File: config.mk
export PLATFORM = asap7
export DESIGN_NAME = image_writer
export DESIGN_NICKNAME = d
export VERILOG_FILES = /design/src/rtl/image_writer.sv
export SDC_FILE = /design/constraint.sdc
export NUM_CORES = 1
export LEC_CHECK = 0
export BUFFER_PORTS_ARGS = -buffer_cell BUFx4_ASAP7_75t_R
export CORE_AREA = 2.5 2.5 11.4 11.6
export CORNER = TC
export DETAILED_ROUTE_END_ITERATION = 10
export DIE_AREA = 0 0 13.9 14.1
export PLACE_DENSITY = 0.84
export RECOVER_POWER = 50
export REMOVE_ABC_BUFFERS = 1
export SLEW_MARGIN = 20
export SYNTH_ARGS = -nofsm -noshare
export SYNTH_HDL_FRONTEND = slang
export SYNTH_SLANG_ARGS = --single-unit
File: constraint.sdc
# times in ps, capacitances in fF
create_clock -name clk_i -period 330 [get_ports clk_i]
set_clock_uncertainty 15 [all_clocks]
set_input_delay 66 -clock clk_i [delete_from_list [all_inputs] [get_ports clk_i]]
set_output_delay 66 -clock clk_i [all_outputs]
set_load 2 [all_outputs]
File: src/rtl/image_writer.sv
// rtl/image_writer.sv - SD sector write-back from the host sector buffer into the SRAM disk image
module image_writer #(
    parameter int WE_CYCLES = 2
) (
    input  logic        clk_i,
    input  logic        reset_i,
    input  logic [31:0] sd_lba,
    input  logic [1:0]  sd_wr,
    input  logic        write_protect_i,
    output logic        sd_ack,
    output logic [8:0]  sd_buff_addr,
    input  logic [7:0]  sd_buff_din,
    output logic [19:0] sram_addr_o,
    output logic [7:0]  sram_data_o,
    output logic        sram_we_n_o,
    output logic        busy_o,
    output logic        err_o
);

    typedef enum logic [2:0] {
        S_IDLE,
        S_FETCH,
        S_WAIT,
        S_LATCH,
        S_STROBE,
        S_HOLD,
        S_DONE
    } state_t;

    state_t      state;
    logic [10:0] base;
    logic [8:0]  idx;
    logic [3:0]  wcnt;
    logic        suppress;
    logic        start_bad;
    logic        unused_sd_wr1;

    // Drive 1 belongs to another image; only drive 0 is served here.
    assign unused_sd_wr1 = sd_wr[1];
    assign start_bad     = write_protect_i | (sd_lba[31:11] != 21'd0);
    assign sd_buff_addr  = idx;
    assign busy_o        = (state != S_IDLE);

    always_ff @(posedge clk_i or posedge reset_i) begin
        if (reset_i) begin
            state       <= S_IDLE;
            base        <= '0;
            idx         <= '0;
            wcnt        <= '0;
            suppress    <= 1'b0;
            sd_ack      <= 1'b0;
            sram_addr_o <= '0;
            sram_data_o <= '0;
            sram_we_n_o <= 1'b1;
            err_o       <= 1'b0;
        end else begin
            err_o <= 1'b0;
            case (state)
                S_IDLE: begin
                    if (sd_wr[0]) begin
                        base     <= sd_lba[10:0];
                        idx      <= '0;
                        sd_ack   <= 1'b1;
                        suppress <= start_bad;
                        err_o    <= start_bad;
                        state    <= S_FETCH;
                    end
                end
                S_FETCH: state <= S_WAIT;
                // Host buffer returns data one clock after the address.
                S_WAIT:  state <= S_LATCH;
                S_LATCH: begin
                    sram_data_o <= sd_buff_din;
                    sram_addr_o <= {base, idx};
                    sram_we_n_o <= suppress;
                    wcnt        <= 4'(WE_CYCLES - 1);
                    state       <= S_STROBE;
                end
                S_STROBE: begin
                    if (wcnt == 4'd0) begin
                        sram_we_n_o <= 1'b1;
                        state       <= S_HOLD;
                    end else begin
                        wcnt <= wcnt - 4'd1;
                    end
                end
                S_HOLD: begin
                    if (idx == 9'd511) begin
                        state <= S_DONE;
                    end else begin
                        idx   <= idx + 9'd1;
                        state <= S_FETCH;
                    end
                end
                S_DONE: begin
                    sd_ack <= 1'b0;
                    idx    <= '0;
                    state  <= S_IDLE;
                end
                default: state <= S_IDLE;
            endcase
        end
    end

endmodule
File: asap7_excerpts/config.mk
# Some lines of asap7/config.mk
# A value set with ?= is a default, which the design's own settings replace.
export DONT_USE_CELLS          = *x1p*_ASAP7* *xp*_ASAP7*
export DONT_USE_CELLS          += SDF* ICG*
export MIN_ROUTING_LAYER       ?= M2
export MIN_CLK_ROUTING_LAYER   ?= M4
export MAX_ROUTING_LAYER       ?= M7
File: asap7_excerpts/tech.lef
# Some lines of asap7/lef/asap7_tech_1x_201209.lef
LAYER M2
  TYPE ROUTING ;
  DIRECTION HORIZONTAL ;
  WIDTH 0.018 ;
  PITCH 0.045 0.036 ;
END M2
LAYER M3
  TYPE ROUTING ;
  DIRECTION VERTICAL ;
  PITCH 0.036 ;
  WIDTH 0.018 ;
END M3
LAYER M4
  TYPE ROUTING ;
  DIRECTION HORIZONTAL ;
  PITCH 0.048 ;
  WIDTH 0.024 ;
END M4
LAYER M5
  TYPE ROUTING ;
  DIRECTION VERTICAL ;
  PITCH 0.048 ;
  WIDTH 0.024 ;
END M5
LAYER M6
  TYPE ROUTING ;
  DIRECTION HORIZONTAL ;
  PITCH 0.064 ;
  WIDTH 0.032 ;
END M6
LAYER M7
  TYPE ROUTING ;
  DIRECTION VERTICAL ;
  PITCH 0.064 ;
  WIDTH 0.032 ;
  TYPE ROUTING ;
  DIRECTION VERTICAL ;
END M7
# Some lines of asap7/lef/asap7sc7p5t_28_R_1x_220121a.lef
SITE asap7sc7p5t
  CLASS CORE ;
  SIZE 0.054 BY 0.270 ;
END asap7sc7p5t
File: asap7_excerpts/setRC.tcl
# Some lines of asap7/setRC.tcl
# kohm/um and fF/um, for estimates until the routed wires are extracted.
set_layer_rc -layer M2 -resistance 4.62311E-02 -capacitance 1.84542E-01
set_layer_rc -layer M3 -resistance 3.63251E-02 -capacitance 1.53955E-01
set_layer_rc -layer M4 -resistance 2.03083E-02 -capacitance 1.89434E-01
set_layer_rc -layer M5 -resistance 1.93005E-02 -capacitance 1.71593E-01
set_layer_rc -layer M6 -resistance 1.18619E-02 -capacitance 1.76146E-01
set_layer_rc -layer M7 -resistance 1.25311E-02 -capacitance 1.47030E-01
set_wire_rc -signal -resistance 3.23151E-02 -capacitance 1.73323E-01
set_wire_rc -clock -resistance 5.13971E-02 -capacitance 1.44549E-01
File: asap7_excerpts/cells.lib
/* Parts of the Liberty data used for synthesis and timing (excerpt, values as in the source). It
   holds, for a selection of cell families, the type with the most total area after synthesis of run
   1. It also covers part of the worst setup path after synthesis of run 1. Some of that path's arcs
   have their delay table, with only the index points near the path's slews and loads. Where several
   tables fit an arc's edges, the slowest sets its delay; tables that set no delay on this path are
   left out. Further tables are examples, with their first few index points only. Units and nominal
   conditions, the same in each file, are given once. Other cells, attributes and tables are
   omitted. */
/* asap7/lib/NLDM/asap7sc7p5t_AO_RVT_TT_nldm_211120.lib.gz */
library (asap7sc7p5t_AO_RVT_TT_nldm_211120) {
  delay_model : table_lookup;
  capacitive_load_unit (1,ff);
  leakage_power_unit : "1pW";
  time_unit : "1ps";
  voltage_unit : "1V";
  nom_temperature : 25;
  nom_voltage : 0.7;
  operating_conditions (PVT_0P7V_25C) {
    process : 1;
    temperature : 25;
    voltage : 0.7;
  }
  lu_table_template (delay_template_7x7_x1) {
    variable_1 : input_net_transition;
    variable_2 : total_output_net_capacitance;
  }
  cell (AO221x2_ASAP7_75t_R) {
    area : 0.16038;
    pin (Y) {
      direction : output;
      function : "(A1 * A2) + (B1 * B2) + (C)";
      timing () {
        related_pin : "A2";
        timing_sense : positive_unate;
        timing_type : combinational;
        when : "(A1 * !B1 * !B2 * !C)";
        cell_rise (delay_template_7x7_x1) {
          index_1 ("20, 40");
          index_2 ("1.44, 2.88, 5.76");
          values ( \
            "34.6651, 38.8477, 45.8218", \
            "39.5176, 43.5745, 50.671" \
          );
        }
      }
    }
    pin (A1) {
      direction : input;
      capacitance : 0.47135;
      rise_capacitance : 0.464397;
      fall_capacitance : 0.47135;
    }
    pin (A2) {
      direction : input;
      capacitance : 0.437134;
      rise_capacitance : 0.435145;
      fall_capacitance : 0.437134;
    }
    pin (B1) {
      direction : input;
      capacitance : 0.517559;
      rise_capacitance : 0.51737;
      fall_capacitance : 0.517559;
    }
    pin (B2) {
      direction : input;
      capacitance : 0.484716;
      rise_capacitance : 0.484716;
      fall_capacitance : 0.479205;
    }
    pin (C) {
      direction : input;
      capacitance : 0.481283;
      rise_capacitance : 0.474707;
      fall_capacitance : 0.481283;
    }
  }
  cell (AOI21x1_ASAP7_75t_R) {
    area : 0.11664;
    pin (Y) {
      direction : output;
      function : "(!A1 * !B) + (!A2 * !B)";
      timing () {
        related_pin : "A2";
        timing_sense : negative_unate;
        timing_type : combinational;
        cell_rise (delay_template_7x7_x1) {
          index_1 ("5, 10, 20");
          index_2 ("1.44, 2.88, 5.76, 11.52");
          values ( \
            "13.0825, 18.6841, 29.846, 52.1161", \
            "14.4887, 20.0967, 31.2791, 53.5571", \
            "17.1697, 22.8172, 33.9947, 56.2696" \
          );
        }
      }
    }
    pin (A1) {
      direction : input;
      capacitance : 1.11252;
      rise_capacitance : 1.09883;
      fall_capacitance : 1.11252;
    }
    pin (A2) {
      direction : input;
      capacitance : 0.963289;
      rise_capacitance : 0.963289;
      fall_capacitance : 0.962465;
    }
    pin (B) {
      direction : input;
      capacitance : 1.13437;
      rise_capacitance : 1.13437;
      fall_capacitance : 1.1324;
    }
  }
}
/* asap7/lib/NLDM/asap7sc7p5t_INVBUF_RVT_TT_nldm_220122.lib.gz */
library (asap7sc7p5t_INVBUF_RVT_TT_nldm_211120) {
  cell (INVx1_ASAP7_75t_R) {
    area : 0.04374;
    leakage_power () {
      value : 51.1588;
    }
    pin (Y) {
      direction : output;
      function : "!A";
    }
    pin (A) {
      direction : input;
      capacitance : 0.619928;
      rise_capacitance : 0.619928;
      fall_capacitance : 0.619647;
    }
  }
}
/* asap7/lib/NLDM/asap7sc7p5t_OA_RVT_TT_nldm_211120.lib.gz */
library (asap7sc7p5t_OA_RVT_TT_nldm_211120) {
  power_lut_template (power_template_7x7_x1) {
    variable_1 : input_transition_time;
    variable_2 : total_output_net_capacitance;
  }
  cell (OA21x2_ASAP7_75t_R) {
    area : 0.10206;
    leakage_power () {
      value : 177.822;
    }
    pin (Y) {
      direction : output;
      function : "(A1 * B) + (A2 * B)";
      internal_power () {
        related_pin : "B";
        when : "(!A1 * A2)";
        rise_power (power_template_7x7_x1) {
          index_1 ("5, 10, 20");
          index_2 ("1.44, 2.88");
          values ( \
            "0.171632, 0.179926", \
            "0.167973, 0.176017", \
            "0.163838, 0.167562" \
          );
        }
      }
    }
    pin (A1) {
      direction : input;
      capacitance : 0.554684;
      rise_capacitance : 0.547145;
      fall_capacitance : 0.554684;
    }
    pin (A2) {
      direction : input;
      capacitance : 0.584891;
      rise_capacitance : 0.583924;
      fall_capacitance : 0.584891;
    }
    pin (B) {
      direction : input;
      capacitance : 0.572654;
      rise_capacitance : 0.572654;
      fall_capacitance : 0.565111;
    }
  }
}
/* asap7/lib/NLDM/asap7sc7p5t_SEQ_RVT_TT_nldm_220123.lib */
library (asap7sc7p5t_SEQ_RVT_TT_nldm_220123) {
  lu_table_template (delay_template_7x7) {
    variable_1 : input_net_transition;
    variable_2 : total_output_net_capacitance;
  }
  power_lut_template (passive_power_template_7x1) {
    variable_1 : input_transition_time;
  }
  cell (DFFASRHQNx1_ASAP7_75t_R) {
    area : 0.37908;
    leakage_power () {
      value : 288.555;
    }
    pin (QN) {
      direction : output;
      function : "IQN";
      timing () {
        related_pin : "CLK";
        timing_sense : non_unate;
        timing_type : rising_edge;
        cell_fall (delay_template_7x7) {
          index_1 ("5, 10");
          index_2 ("2.88, 5.76");
          values ( \
            "67.2161, 80.6453", \
            "68.9454, 82.3745" \
          );
        }
      }
    }
    pin (CLK) {
      direction : input;
      capacitance : 0.462899;
      rise_capacitance : 0.462899;
      fall_capacitance : 0.461096;
      internal_power () {
        when : "(!D * !RESETN * !SETN * !QN)";
        rise_power (passive_power_template_7x1) {
          index_1 ("5, 10");
          values ( \
            "0.267014, 0.264108" \
          );
        }
      }
    }
    pin (D) {
      direction : input;
      capacitance : 0.561679;
      rise_capacitance : 0.561679;
      fall_capacitance : 0.558755;
    }
    pin (RESETN) {
      direction : input;
      capacitance : 0.73979;
      rise_capacitance : 0.73979;
      fall_capacitance : 0.737324;
    }
    pin (SETN) {
      direction : input;
      capacitance : 1.07945;
      rise_capacitance : 1.07724;
      fall_capacitance : 1.07945;
    }
    ff (IQN,IQNN) {
      clear : "!SETN";
      clocked_on : "CLK";
      next_state : "!D";
      preset : "!RESETN";
    }
  }
}
/* asap7/lib/NLDM/asap7sc7p5t_SIMPLE_RVT_TT_nldm_211120.lib.gz */
library (asap7sc7p5t_SIMPLE_RVT_TT_nldm_211120) {
  lu_table_template (delay_template_7x7_x1) {
    variable_1 : input_net_transition;
    variable_2 : total_output_net_capacitance;
  }
  cell (NAND2x1_ASAP7_75t_R) {
    area : 0.08748;
    leakage_power () {
      value : 91.2355;
    }
    pin (Y) {
      direction : output;
      function : "(!A) + (!B)";
    }
    pin (A) {
      direction : input;
      capacitance : 0.990183;
      rise_capacitance : 0.990183;
      fall_capacitance : 0.953971;
    }
    pin (B) {
      direction : input;
      capacitance : 0.990331;
      rise_capacitance : 0.988843;
      fall_capacitance : 0.990331;
    }
  }
  cell (OR2x2_ASAP7_75t_R) {
    area : 0.08748;
    leakage_power () {
      value : 150.186;
    }
    pin (Y) {
      direction : output;
      function : "(A) + (B)";
      timing () {
        related_pin : "A";
        timing_sense : positive_unate;
        timing_type : combinational;
        cell_fall (delay_template_7x7_x1) {
          index_1 ("20, 40");
          index_2 ("1.44, 2.88, 5.76");
          values ( \
            "27.2694, 30.695, 36.3814", \
            "31.9169, 35.3714, 41.1203" \
          );
        }
      }
    }
    pin (A) {
      direction : input;
      capacitance : 0.506717;
      rise_capacitance : 0.495458;
      fall_capacitance : 0.506717;
    }
    pin (B) {
      direction : input;
      capacitance : 0.520764;
      rise_capacitance : 0.520764;
      fall_capacitance : 0.519559;
    }
  }
  cell (OR5x2_ASAP7_75t_R) {
    area : 0.13122;
    pin (Y) {
      direction : output;
      function : "(A) + (B) + (C) + (D) + (E)";
      timing () {
        related_pin : "E";
        timing_sense : positive_unate;
        timing_type : combinational;
        cell_fall (delay_template_7x7_x1) {
          index_1 ("20, 40, 80");
          index_2 ("2.88, 5.76");
          values ( \
            "63.9458, 72.0557", \
            "67.1286, 75.253", \
            "72.4051, 80.6122" \
          );
        }
      }
    }
    pin (A) {
      direction : input;
      capacitance : 0.517105;
      rise_capacitance : 0.517105;
      fall_capacitance : 0.514961;
    }
    pin (B) {
      direction : input;
      capacitance : 0.469478;
      rise_capacitance : 0.457891;
      fall_capacitance : 0.469478;
    }
    pin (C) {
      direction : input;
      capacitance : 0.467634;
      rise_capacitance : 0.455843;
      fall_capacitance : 0.467634;
    }
    pin (D) {
      direction : input;
      capacitance : 0.469152;
      rise_capacitance : 0.456559;
      fall_capacitance : 0.469152;
    }
    pin (E) {
      direction : input;
      capacitance : 0.506193;
      rise_capacitance : 0.492703;
      fall_capacitance : 0.506193;
    }
  }
}
==> Yosys cells after proc, flatten, opt, wreduce, memory -nomap -nowiden <==
Cells that the tools add are included.
{ "op_classes": {"eq_ne": 11, "n_reduce_logical": 13, "mux": 15, "bitwise_logic": 1, "addsub": 2} }
{ "ops": {"columns": ["op", "count"], "rows": [
  ["9-bit one-hot mux with 3 select lines", 1],
  ["21-bit nonzero test", 1],
  ["9-bit two-way mux", 2],
  ["3-bit one-hot mux with 6 select lines", 1],
  ["2-bit AND reduction", 5],
  ["9-bit by 1-bit adder with 9-bit output (second input constant)", 1],
  ["3-bit equality test (second input constant)", 3],
  ["9-bit equality test (second input constant)", 1],
  ["3-bit two-way mux", 3],
  ["2-bit inequality test (second input constant)", 4],
  ["4-bit one-hot mux with 2 select lines", 1],
  ["3-bit by 2-bit equality test with 1-bit output (second input constant)", 2],
  ["3-bit nonzero test", 2],
  ["4-bit logical NOT", 1],
  ["1-bit two-way mux", 4],
  ["4-bit two-way mux", 1],
  ["1-bit one-hot mux with 2 select lines", 2],
  ["2-bit nonzero test", 2],
  ["4-bit by 1-bit subtractor with 4-bit output (second input constant)", 1],
  ["3-bit by 1-bit equality test with 1-bit output (second input constant)", 1],
  ["3-bit logical NOT", 1],
  ["3-bit AND reduction", 1],
  ["1-bit OR", 1]
]} }
{ "totals": {"ff_bits": 59, "wordCells": 52, "output_inout_bits": 41, "input_bits": 45} }

==> Logic depth before layout (Yosys ltp) <==
Gate-level depths: netlist of run 1.
{ "depth": {"word_depth": 4, "mapped_depth": 7, "depth_no_buf": 4} }

==> Worst setup path before layout of run 1 <==
No wires, ideal clock.
{ "synth_path": {"path_type": "register -> register", "startpoint": "register idx[4] (netlist: sd_buff_addr[4])", "endpoint": "register idx[6] (netlist: sd_buff_addr[6])", "n_path_buf": 0, "arrival_ps": 231.9, "t_required_ps": 294.3, "synth_period_minus_slack_ps": 267.5, "path_stages_with_launch": 5, "setup_slack_ps": 62.5, "setup_ps": 20.7, "path_cell_list": "DFFASRHQNx1 > OR5x2 > OR2x2 > AOI21x1 > AO221x2"} }
{ "synth_between": {"elab_chain_len": 3, "word_cells_on_any_way": 6, "cone_classes": "add/sub (1); eq/ne (2); mux (2); reduce/logical (1)"} }
{ "synth_lines": {"columns": ["element", "line_no", "text"], "rows": [
  ["start: declaration", "32", "logic [8:0] idx;"],
  ["start signal: assignment", "91", "idx <= idx + 9'd1;"],
  ["9-bit by 1-bit adder with 9-bit output / 9-bit equality test (equally long branches)", "91, 88", null],
  ["9-bit two-way mux / 2-bit inequality test (equally long branches)", null, null],
  ["9-bit one-hot mux with 3 select lines / 3-bit AND reduction (equally long branches)", null, null]
]} }
Several ways; a longest one is shown, not always the timed one. The select of a mux whose other input is x is not followed.
A chain may end at the register's enable or synchronous reset.

==> Final worst setup path of run 1 <==
{ "layout_path": {"startpoint": "register state[0]", "endpoint": "output busy_o"} }
{ "layout_between": {"elab_chain_len": 1} }
{ "layout_lines": {"columns": ["element", "line_no", "text"], "rows": [
  ["start: declaration", "30", "state_t state;"],
  ["start signal: assignment", "46", "state <= S_IDLE;"],
  ["start signal: assignment", "66", "state <= S_FETCH;"],
  ["start signal: assignment", "69", "S_FETCH: state <= S_WAIT;"],
  ["3-bit nonzero test", "42", "assign busy_o = (state != S_IDLE);"],
  ["end: declaration", "16", "output logic busy_o,"]
]} }
Every way passes these cells.

==> Use of the excerpt's cells after synthesis of run 1 <==
{ "synth_cells_by_type": {"columns": ["lib_cell", "count", "total_area_um2"], "rows": [
  ["DFFASRHQNx1", 59, 22.366],
  ["OA21x2", 47, 4.797],
  ["NAND2x1", 37, 3.237],
  ["INVx1", 48, 2.100],
  ["OR2x2", 13, 1.137],
  ["AO221x2", 2, 0.321],
  ["AOI21x1", 2, 0.233],
  ["OR5x2", 1, 0.131],
  ["other types (22)", 76, 7.188],
  ["all cells", 285, 41.509]
]} }

==> Slew, load and delay along the worst setup path after synthesis of run 1 <==
No wires, ideal clock.
{ "synth_path_start": {"path_type": "register -> register", "launch_clk_at_ps": 0.0} }
{ "synth_arcs": {"columns": ["lib_cell", "arc", "edge_in_out", "input_slew_ps", "output_load_fF", "cell_delay_ps"], "rows": [
  ["DFFASRHQNx1", "CLK->QN", "rise->fall", 0.0, 4.04, 70.9],
  ["OR5x2", "E->Y", "fall->fall", 45.5, 4.07, 71.2],
  ["OR2x2", "A->Y", "fall->fall", 30.1, 1.53, 29.8],
  ["AOI21x1", "A2->Y", "fall->rise", 11.8, 3.58, 23.3],
  ["AO221x2", "A2->Y", "rise->rise", 38.3, 0.56, 36.6]
]} }
{ "synth_capture": {"arrival_ps": 231.9, "t_required_ps": 294.3, "setup_slack_ps": 62.5} }

==> impl_metrics.json, run 1 <==
{
  "status": "finished clean",
  "path_cells": "BUFx3 > NAND2x2 > OR2x2 > BUFx4",
  "dieArea_um2": 196.0,
  "grt-ovfl-total": 0,
  "p_total_uw": 1004,
  "dr.pass1.iters": 4,
  "yosys_warnings": 1,
  "fp.dieW_um": 13.90,
  "finalNetCount": 481,
  "power_frac_clock_pct": 16.2,
  "layout_common_cells": "BUFx4, DFFASRHQNx1, TIEHIx1, INVx1, OA21x2",
  "grt_pass1_wl_um": 1425,
  "setup_violations": 0,
  "worst_setup_path_start_kind": "register",
  "core_area_um2": 76.52,
  "cp.depth": 4,
  "clockBufferDepth": 2,
  "clock-root-buffer": "BUFx2",
  "hold_viol": 0,
  "crit_fanout": 9,
  "required_ps": 249,
  "antenna_cells": 0,
  "vias_per_cell": 6.095,
  "power_leakage_uw": 0.04359,
  "rsz0062_at_grt": "false",
  "cts_tree": "built",
  "gp_congestion": 0.5255,
  "grt_pass1_vias": 2885,
  "combPwrFrac_pct": 48.2,
  "ant_nets": 0,
  "p_sw_share_pct": 33.72,
  "cellPowerDensity_nw_per_um2": 17890,
  "rrSetupSlack_ps": 43,
  "min_period_ps": 315.8,
  "synth_cell_type_count": 30,
  "dp_hpwl_um": 715.2,
  "drtIter0Drc": 105,
  "clk_latency_ps": 61,
  "syn_area_um2": 41.51,
  "crit_path_end_kind": "output port",
  "globalRouteTotalUtil_pct": 5.710,
  "setup_tns_ps": 0,
  "r2r-start": "state[1]$_DFFE_PP0P_",
  "cpMaxStageDelayCell": "DFFASRHQNx1",
  "grt_max_degree": 53,
  "worst_slew_pin_slew_ps": 237.5,
  "htreeDepth": 3,
  "cell_internal_pwr_uw": 665.6,
  "syn_area_per_cell_um2": 0.1456,
  "crit_path_end": "busy_o",
  "wirelength_um": 918,
  "cap_viol_max_count": 0,
  "num_vias": 3072,
  "ioPinCount": 86,
  "cpPeakStageDelay_ps": 65,
  "hold_path.class": "input pin to register",
  "synth_top_area_cell": "DFFASRHQNx1",
  "cts_buffers": 9,
  "clock.fmax_ghz": 3.166,
  "critPathLaunch": "state[0]$_DFFE_PP0P_",
  "synthToLayoutAreaGrowth_pct": 35.23,
  "critPathBufInv": 2,
  "stdcell_count": 504,
  "wire_per_inst_um": 1.821,
  "worst-setup-path-type": "register to output port",
  "drive_gt1_share_pct": 42.50,
  "numPortBuffers": 84,
  "final_util_pct": 73.36,
  "p_switching_uw": 338.7,
  "seqPwrFrac_pct": 35.7,
  "fp.dieH_um": 14.10,
  "netlist.area_leader.share_pct": 53.88,
  "hold_buffers": 0,
  "cts.reportedPaths.clkPinSlew_ps": 30,
  "cts_sinks": 59,
  "rr_endpoint": "state[2]$_DFFE_PP0P_",
  "final_common_cell": "BUFx4",
  "cp_data_arrival_time_ps": 235,
  "postSynthCellCount": 285,
  "synth_seq_cells": 59,
  "numPlacedInstances": 488,
  "slew_violations": 0,
  "placementRows": 32,
  "seq_area_frac_synth_pct": 53.88,
  "timing.final.crit_share_pct": 95.70,
  "r2r_cells": 6,
  "drc": 0,
  "synthTopCellsByArea": "DFFASRHQNx1, OA21x2, NAND2x1",
  "critPathTopFamily": "flip-flops",
  "max-vdd-ir-drop_mv": 5.731,
  "floorplan.initialDensity_pct": 54.25,
  "slew_headroom_pct": 25.79
}
==> metal layers <==
layer	wire length (µm)	track usage, %
M2	313	11.31
M6	0	0
M4	134	3.831
M7	0	0
M5	55	2.527
M3	414	10.54
==> synthesized netlist by cell type <==
cell type    number
BUFx3             7
AOI22x1           1
AO21x2            1
AO32x1            1
NAND2x1          37
AND2x2            6
AO21x1            9
AO221x2           2
NOR2x1            6
OR2x2            13
OA211x2           2
BUFx2             7
OR4x1             4
AO32x2            1
AND5x1            1
INVx1            48
OA22x2            1
OR3x1             9
OR5x2             1
OR4x2             1
DFFASRHQNx1      59
OAI22x1           1
OA21x2           47
AOI21x1           2
OAI21x1           2
TIEHIx1           1
AND4x1            3
BUFx6f            1
OR5x1             3
AND3x1            8
==> metrics by stage <==
stage | worst slack (ps) | instance area [µm²] | hold slack (ps)
after floorplan | -73.90 | 42.78 | 42.31
after global placement | 53.70 | 54.40 | 43.92
after detailed placement | 51.78 | 54.40 | 44.46
after CTS | 4.626 | 56.22 | 13.88
after global routing | 2.147 | 56.13 | 9.620
final | 14.19 | 56.13 | 15.17
==> state kept, by name, indices dropped and copies added, names as in the netlist <==
signal and flops:
sram_we_n_o 1, sd_ack 1, sd_buff_addr 9, base 11, sram_data_o 8, state 3, suppress 1, err_o 1
wcnt 4, sram_addr_o 20
==> area by class of cell <==
type | count | area [µm²]
Multi-Input combinational cell | 162 | 15.78
Sequential cell | 59 | 22.37
Tie cell | 59 | 2.581
Fill cell | 414 | 20.38
Inverter | 48 | 2.100
Tap cell | 64 | 1.866
Timing Repair Buffer | 97 | 9.710
Clock buffer | 15 | 1.735
==> worst reg2reg max path, delay by kind of cell (launching register included) <==
| family | cells | stage delay [ps] |
|---|---|---|
| compound gates | 1 | 15 |
| simple gates | 2 | 65 |
| flops | 1 | 75 |
| buf+inv | 3 | 101 |
==> how the worst min path moves through the flow <==
| stage | startpoint | end | slack [ps] | cells after the start |
|---|---|---|---|---|
| after global placement | suppress$_DFFE_PP0P_ | sram_we_n_o$_DFFE_PP1P_ | 44 | 1 |
| after detailed placement | suppress$_DFFE_PP0P_ | sram_we_n_o$_DFFE_PP1P_ | 44 | 1 |
| after floorplan | suppress$_DFFE_PP0P_ | sram_we_n_o$_DFFE_PP1P_ | 42 | 1 |
| after CTS | sd_lba[4] | base[4]$_DFFE_PP0P_ | 14 | 2 |
| final | sd_lba[4] | base[4]$_DFFE_PP0P_ | 15 | 2 |
| after global routing | sd_lba[10] | base[10]$_DFFE_PP0P_ | 10 | 2 |
==> power by group through the flow <==
stage	clock network [µW]	logic [µW]	registers [µW]
after floorplan	0	318	373
after global placement	0	475	367
after detailed placement	0	481	368
after CTS	163	489	358
after global routing	170	510	363
final	162	484	358
==> cells by family (layout without fill, tap and decap cells) <==
kind of cell | after synthesis | in the layout | share of synthesized area (%)
buffers and inverters | 63 | 160 | 8.114
DFF | 59 | 59 | 53.88
and+or+nand+nor | 92 | 92 | 20.09
other | 1 | 59 | 0.1054
AOI/OAI and AO/OA | 70 | 70 | 17.81
==> repair_timing <==
| item | in CTS | in global routing |
|---|---|---|
| endpoints found under the setup margin | 1 | 1 |
| setup buffers | 1 | 0 |
| gates resized for setup | 0 | 1 |
| endpoints found under the hold margin | 0 | 0 |
No activity file was read; power rests on OpenSTA's default activity.
==> inputs of run 2 (changes only) <==
--- a/config.mk
+++ b/config.mk
@@ -11,7 +11,6 @@
 export DETAILED_ROUTE_END_ITERATION = 10
 export DIE_AREA = 0 0 13.9 14.1
 export PLACE_DENSITY = 0.84
-export RECOVER_POWER = 50
 export REMOVE_ABC_BUFFERS = 1
 export SLEW_MARGIN = 20
 export SYNTH_ARGS = -nofsm -noshare
==> constraint.sdc (replaced) <==
# times in ps, capacitances in fF
create_clock -name clk_i -period 330 [get_ports clk_i]
set_clock_uncertainty 15 [all_clocks]
set_input_delay 0 -clock clk_i [delete_from_list [all_inputs] [get_ports clk_i]]
set_output_delay 0 -clock clk_i [all_outputs]
set_load 2 [all_outputs]
==> run 2 against run 1 <==
  * Final area is 9.7% higher
  * Fmax decreased by 1.5%
  * Flip-flop and latch count unchanged
  * Register-to-register slack got worse by 34 ps
==> impl_metrics.json, run 2 (same netlist as run 1, synthesis figures left out) <==
{
  "num_vias": 3403,
  "clockBufferDepth": 2,
  "cap_viol_max_count": 0,
  "min_period_ps": 320.7,
  "finalInstanceArea_um2": 61.59,
  "largest_reg_flops": 20,
  "drc": 0,
  "hold_depth": 5,
  "worst_hold_path.endpoint": "sd_ack$_DFFE_PP0P_",
  "drive_gt1_share_pct": 51.16,
  "worst_slew_pin_slew_ps": 124.4,
  "max-vdd-ir-drop_mv": 6.150,
  "fp.dieH_um": 14.10,
  "r2r-start": "state[0]$_DFFE_PP0P_",
  "gp_congestion": 0.5263,
  "r2r_cells": 7,
  "hold_viol": 0,
  "rsz0062_at_grt": "false",
  "dr.pass1.iters": 4,
  "min_from": "sd_wr[0]",
  "floorplan.initialDensity_pct": 54.25,
  "synthToLayoutAreaGrowth_pct": 48.37,
  "grt-ovfl-total": 0,
  "ioPinCount": 86,
  "cts_resized": 0,
  "htreeDepth": 3,
  "clk_latency_ps": 61,
  "placementRows": 32,
  "cpMaxStageDelayCell": "DFFASRHQNx1",
  "cp_data_arrival_time_ps": 351,
  "grt_pass1_wl_um": 1617,
  "globalRouteTotalUtil_pct": 6.398,
  "numPlacedInstances": 486,
  "p_total_uw": 1045,
  "clock-root-buffer": "BUFx2",
  "grt_pass1_vias": 3240,
  "layout_common_cells": "BUFx2, BUFx4, DFFASRHQNx1, TIEHIx1",
  "core_area_um2": 76.52,
  "vias_per_cell": 5.867,
  "cts.reportedPaths.clkPinSlew_ps": 31,
  "fp.dieW_um": 13.90,
  "crit_path_end_kind": "register",
  "stdcell_count": 580,
  "dp_hpwl_um": 738.6,
  "cpPeakStageDelay_ps": 82,
  "drtIter0Drc": 92,
  "dieArea_um2": 196.0,
  "wire_per_inst_um": 1.791,
  "numPortBuffers": 84,
  "finalNetCount": 556,
  "worst-setup-path-type": "register to register",
  "rr_endpoint": "base[4]$_DFFE_PP0P_",
  "cellPowerDensity_nw_per_um2": 16960,
  "setup_violations": 0,
  "timing.final.crit_share_pct": 97.17,
  "crit_fanout": 24,
  "hold_path.class": "input pin to register",
  "final_common_cell": "BUFx2",
  "power_leakage_uw": 0.04932,
  "dpl-instance-area_um2": 54.22,
  "path_cells": "BUFx3 > NAND2x1 > OR3x1 > BUFx3 > NAND2x1 > OA21x2 > BUFx2",
  "wirelength_um": 1039,
  "cts_tree": "built",
  "worst_setup_path_start_kind": "register",
  "final_util_pct": 80.49,
  "clock.fmax_ghz": 3.118,
  "cts_buffers": 9,
  "critPathBufInv": 3,
  "worst_hold_slack_ps": 3.669,
  "slew_headroom_pct": 61.11,
  "ant_nets": 0,
  "status": "finished clean",
  "post-cts-setup-buffers": 0,
  "rrSetupSlack_ps": 9,
  "antenna_cells": 0,
  "grt_max_degree": 53,
  "slew_violations": 0,
  "cts_sinks": 59,
  "required_ps": 360,
  "critPathTopFamily": "buffers and inverters",
  "top_register": "sram_addr_o"
}
run 2: cell count changes in the layout (fill, tap and decap cells not counted):
cell	change
BUFx8	-4
BUFx6f	+1
NAND2x1	+1
AO21x1	-1
BUFx2	+75
BUFx10	+2
INVx3	+1
INVx1	-1
AO21x2	+1
INVx2	+1
NAND2x2	-1
INVx4	+1
run 2: layout make-up:
type                            instances  area, µm²
Tie cell                               59      2.581
Multi-Input combinational cell        162      15.73
Timing Repair Buffer                  172      15.25
Fill cell                             321      14.93
Sequential cell                        59      22.37
Tap cell                               64      1.866
Inverter                               48      2.114
Clock buffer                           14      1.516
Clock inverter                          2     0.1604
run 2: repair_timing:
action                                  CTS  global route
hold buffers                             76             2
endpoints found under the setup margin    0             0
endpoints found under the hold margin    54             2
run 2: how the worst max path moves through the flow:
| stage | startpoint | depth (start not counted) | slack (ps) | end |
|---|---|---|---|---|
| after global placement | state[0]$_DFFE_PP0P_ | 4 | 48 | sd_buff_addr[3]$_DFFE_PP0P_ |
| final | state[0]$_DFFE_PP0P_ | 7 | 9 | base[4]$_DFFE_PP0P_ |
| after detailed placement | state[0]$_DFFE_PP0P_ | 4 | 45 | sd_buff_addr[3]$_DFFE_PP0P_ |
| after CTS | state[0]$_DFFE_PP0P_ | 7 | 19 | base[0]$_DFFE_PP0P_ |
| after floorplan | state[0]$_DFFE_PP0P_ | 4 | -74 | state[2]$_DFFE_PP0P_ |
| after global routing | state[0]$_DFFE_PP0P_ | 7 | 1 | base[0]$_DFFE_PP0P_ |
run 2: tightest hold or removal path: stages:
cell	delay, ps
BUFx2	15
BUFx4	26
AND3x1	17
OA21x2	22
AO21x1	18
run 2: routing by layer:
metal	up-vias	track usage [%]	wire length, µm
M4	46	3.329	132
M1	1318	-	-
M5	0	2.465	45
M3	219	13.05	515
M7	-	0	0
M6	0	0	0
M2	1820	12.41	345
run 2: power breakdown:
group          switching, µW  total (µW)  internal, µW
sequential              47.1         365           318
combinational            234         522           288
clock                   77.1         158          80.6
run 2: metrics by stage:
step,setup slack (ps),setup TNS (ps)
floorplan,-73.90,-1927
global placement,47.90,0
detailed placement,45.19,0
CTS,18.94,0
global route,1.381,0
finish,9.331,0
==> inputs of run 3 (changes only) <==
--- a/config.mk
+++ b/config.mk
@@ -6,11 +6,12 @@
 export NUM_CORES = 1
 export LEC_CHECK = 0
 export BUFFER_PORTS_ARGS = -buffer_cell BUFx4_ASAP7_75t_R
-export CORE_AREA = 2.5 2.5 11.4 11.6
+export CORE_AREA = 2.5 2.5 11.3 11.5
 export CORNER = TC
+export CTS_BUF_LIST = BUFx4_ASAP7_75t_R
 export DETAILED_ROUTE_END_ITERATION = 10
-export DIE_AREA = 0 0 13.9 14.1
-export PLACE_DENSITY = 0.84
+export DIE_AREA = 0 0 13.8 14
+export PLACE_DENSITY = 0.82
 export REMOVE_ABC_BUFFERS = 1
 export SLEW_MARGIN = 20
 export SYNTH_ARGS = -nofsm -noshare
==> constraint.sdc (replaced) <==
# times in ps, capacitances in fF
create_clock -name clk_i -period 300 [get_ports clk_i]
set_clock_uncertainty 15 [all_clocks]
set_input_delay 0 -clock clk_i [delete_from_list [all_inputs] [get_ports clk_i]]
set_output_delay 0 -clock clk_i [all_outputs]
set_load 2 [all_outputs]
==> run 3 against run 2 <==
  * Clock power down 6%
  * Routed wire length is 4.1% lower
  * Final area down 1.9%
  * Non-clock buffer count decreased by 12
  * Via count fell by 2.6%
  * Combinational power is 4% higher
  * Utilization down 0.55 points
  * Fmax is 12% higher
  * Critical path type unchanged
  * Critical endpoint is now base[2]$_DFFE_PP0P_
==> impl_metrics.json, run 3 (same netlist as run 1, synthesis figures left out) <==
{
  "placementRows": 32,
  "crit_path_end_kind": "register",
  "cap_viol_max_count": 0,
  "clk_latency_ps": 60,
  "setup_violations": 0,
  "worst_slew_pin_slew_ps": 99.94,
  "cts.reportedPaths.clkPinSlew_ps": 20,
  "cts_resized": 0,
  "hold_path.class": "input pin to register",
  "vias_per_cell": 5.848,
  "grt_max_degree": 31,
  "status": "finished clean",
  "hold_buffers": 60,
  "num_vias": 3316,
  "max-vdd-ir-drop_mv": 5.281,
  "rrSetupSlack_ps": 13,
  "drc": 0,
  "finalInstanceArea_um2": 60.42,
  "worst-setup-path-type": "register to register",
  "floorplan.initialDensity_pct": 54.92,
  "worst_hold_slack_ps": 3.037,
  "cell_internal_pwr_uw": 712.5,
  "cts_tree": "built",
  "largest_reg_flops": 20,
  "timing.final.crit_share_pct": 95.62,
  "core_area_um2": 75.58,
  "rsz0062_at_grt": "false",
  "cpMaxStageDelayCell": "DFFASRHQNx1",
  "clock-root-buffer": "BUFx4",
  "final_common_cell": "BUFx4",
  "crit_fanout": 24,
  "ioPinCount": 86,
  "wire_per_inst_um": 1.757,
  "dp_hpwl_um": 733.5,
  "combPwrFrac_pct": 49.7,
  "drive_gt1_share_pct": 49.90,
  "htreeDepth": 3,
  "stdcell_count": 567,
  "fp.dieW_um": 13.80,
  "grt-ovfl-total": 0,
  "p_total_uw": 1090,
  "seqPwrFrac_pct": 36.7,
  "cpPeakStageDelay_ps": 88,
  "power_leakage_uw": 0.04812,
  "numPortBuffers": 84,
  "required_ps": 327,
  "grt_pass1_wl_um": 1587,
  "cts_buffers": 9,
  "gp_congestion": 0.5281,
  "ant_nets": 0,
  "fp.dieH_um": 14,
  "antenna_cells": 0,
  "clock.fmax_ghz": 3.486,
  "wirelength_um": 996,
  "layout_common_cells": "BUFx4, BUFx2, DFFASRHQNx1, TIEHIx1",
  "p_sw_share_pct": 34.62,
  "slew_headroom_pct": 68.77,
  "cp_common_cell": "NAND2x1",
  "dr.pass1.iters": 3,
  "top_register": "sram_addr_o",
  "slew_violations": 0,
  "hold_viol": 0,
  "post-cts-setup-buffers": 0,
  "drtIter0Drc": 83,
  "path_cells": "NAND2x1 > OR3x1 > BUFx3 > NAND2x1 > OA21x2",
  "numPlacedInstances": 492,
  "grt_pass1_vias": 3179,
  "synthToLayoutAreaGrowth_pct": 45.56,
  "dpl-instance-area_um2": 54.69,
  "cellPowerDensity_nw_per_um2": 18040,
  "finalNetCount": 544,
  "clockBufferDepth": 2,
  "power_frac_clock_pct": 13.6,
  "cts_sinks": 59,
  "cp_data_arrival_time_ps": 314,
  "p_switching_uw": 377.3,
  "min_period_ps": 286.9,
  "dieArea_um2": 193.2,
  "worst_setup_path_start_kind": "register",
  "globalRouteTotalUtil_pct": 6.307
}
-- run 3: cell types whose count changed in the layout (fill, tap and decap cells not counted), sizes merged --
cell	before	now
BUF	186	171
INV	50	52
-- run 3: cell type report --
class	instances	area [µm²]
sequential	59	22.37
timing repair buffer	160	14.41
fill	381	15.16
inverter	48	2.114
tie	59	2.581
multi-input combinational	162	15.73
clock buffer	11	1.123
tap	64	1.866
clock inverter	4	0.2333
-- run 3: worst paths after layout --
check,end,startpoint,cells after the start
max in group asynchronous,base[6]$_DFFE_PP0P_,reset_i,7
worst max register to register,base[2]$_DFFE_PP0P_,state[1]$_DFFE_PP0P_,5
worst min register to register,sram_we_n_o$_DFFE_PP1P_,suppress$_DFFE_PP0P_,1
worst max-delay path,base[2]$_DFFE_PP0P_,state[1]$_DFFE_PP0P_,5
min in group asynchronous,base[0]$_DFFE_PP0P_,reset_i,6
worst min-delay path,sram_data_o[7]$_DFFE_PP0P_,sd_buff_din[7],5
-- run 3: routing by layer --
layer / up-vias / routed length (µm) / track usage [%]
M6: 0 / 0 / 0
M4: 53 / 135 / 3.425
M5: 0 / 49 / 2.706
M3: 200 / 493 / 12.65
M7: - / 0 / 0
M1: 1293 / - / -
M2: 1770 / 318 / 12.13
-- run 3: power groups by stage --
stage | sequential (µW) | clock, µW | combinational [µW]
floorplan | 410 | 0 | 350
global placement | 405 | 0 | 521
detailed placement | 407 | 0 | 529
CTS | 401 | 150 | 546
global route | 405 | 158 | 571
finish | 401 | 148 | 541
-- run 3: critical path: cells and delay by family, from the launching register on --
family	cells	cell delay [ps]
compound gates	1	25
simple gates	3	96
buf+inv	1	39
flops	1	88
-- run 3: through the flow --
| stage | TNS, ps | setup WS [ps] | utilization [%] |
|---|---|---|---|
| 5_1_grt | 0 | 4.173 | 79.94 |
| 2_1_floorplan | -2994 | -103.9 | - |
| 6_report | 0 | 13.14 | 79.94 |
| 4_1_cts | 0 | 16.25 | 79.94 |
| 3_3_place_gp | 0 | 26.56 | 72.36 |
| 3_5_place_dp | 0 | 18.10 | 72.36 |
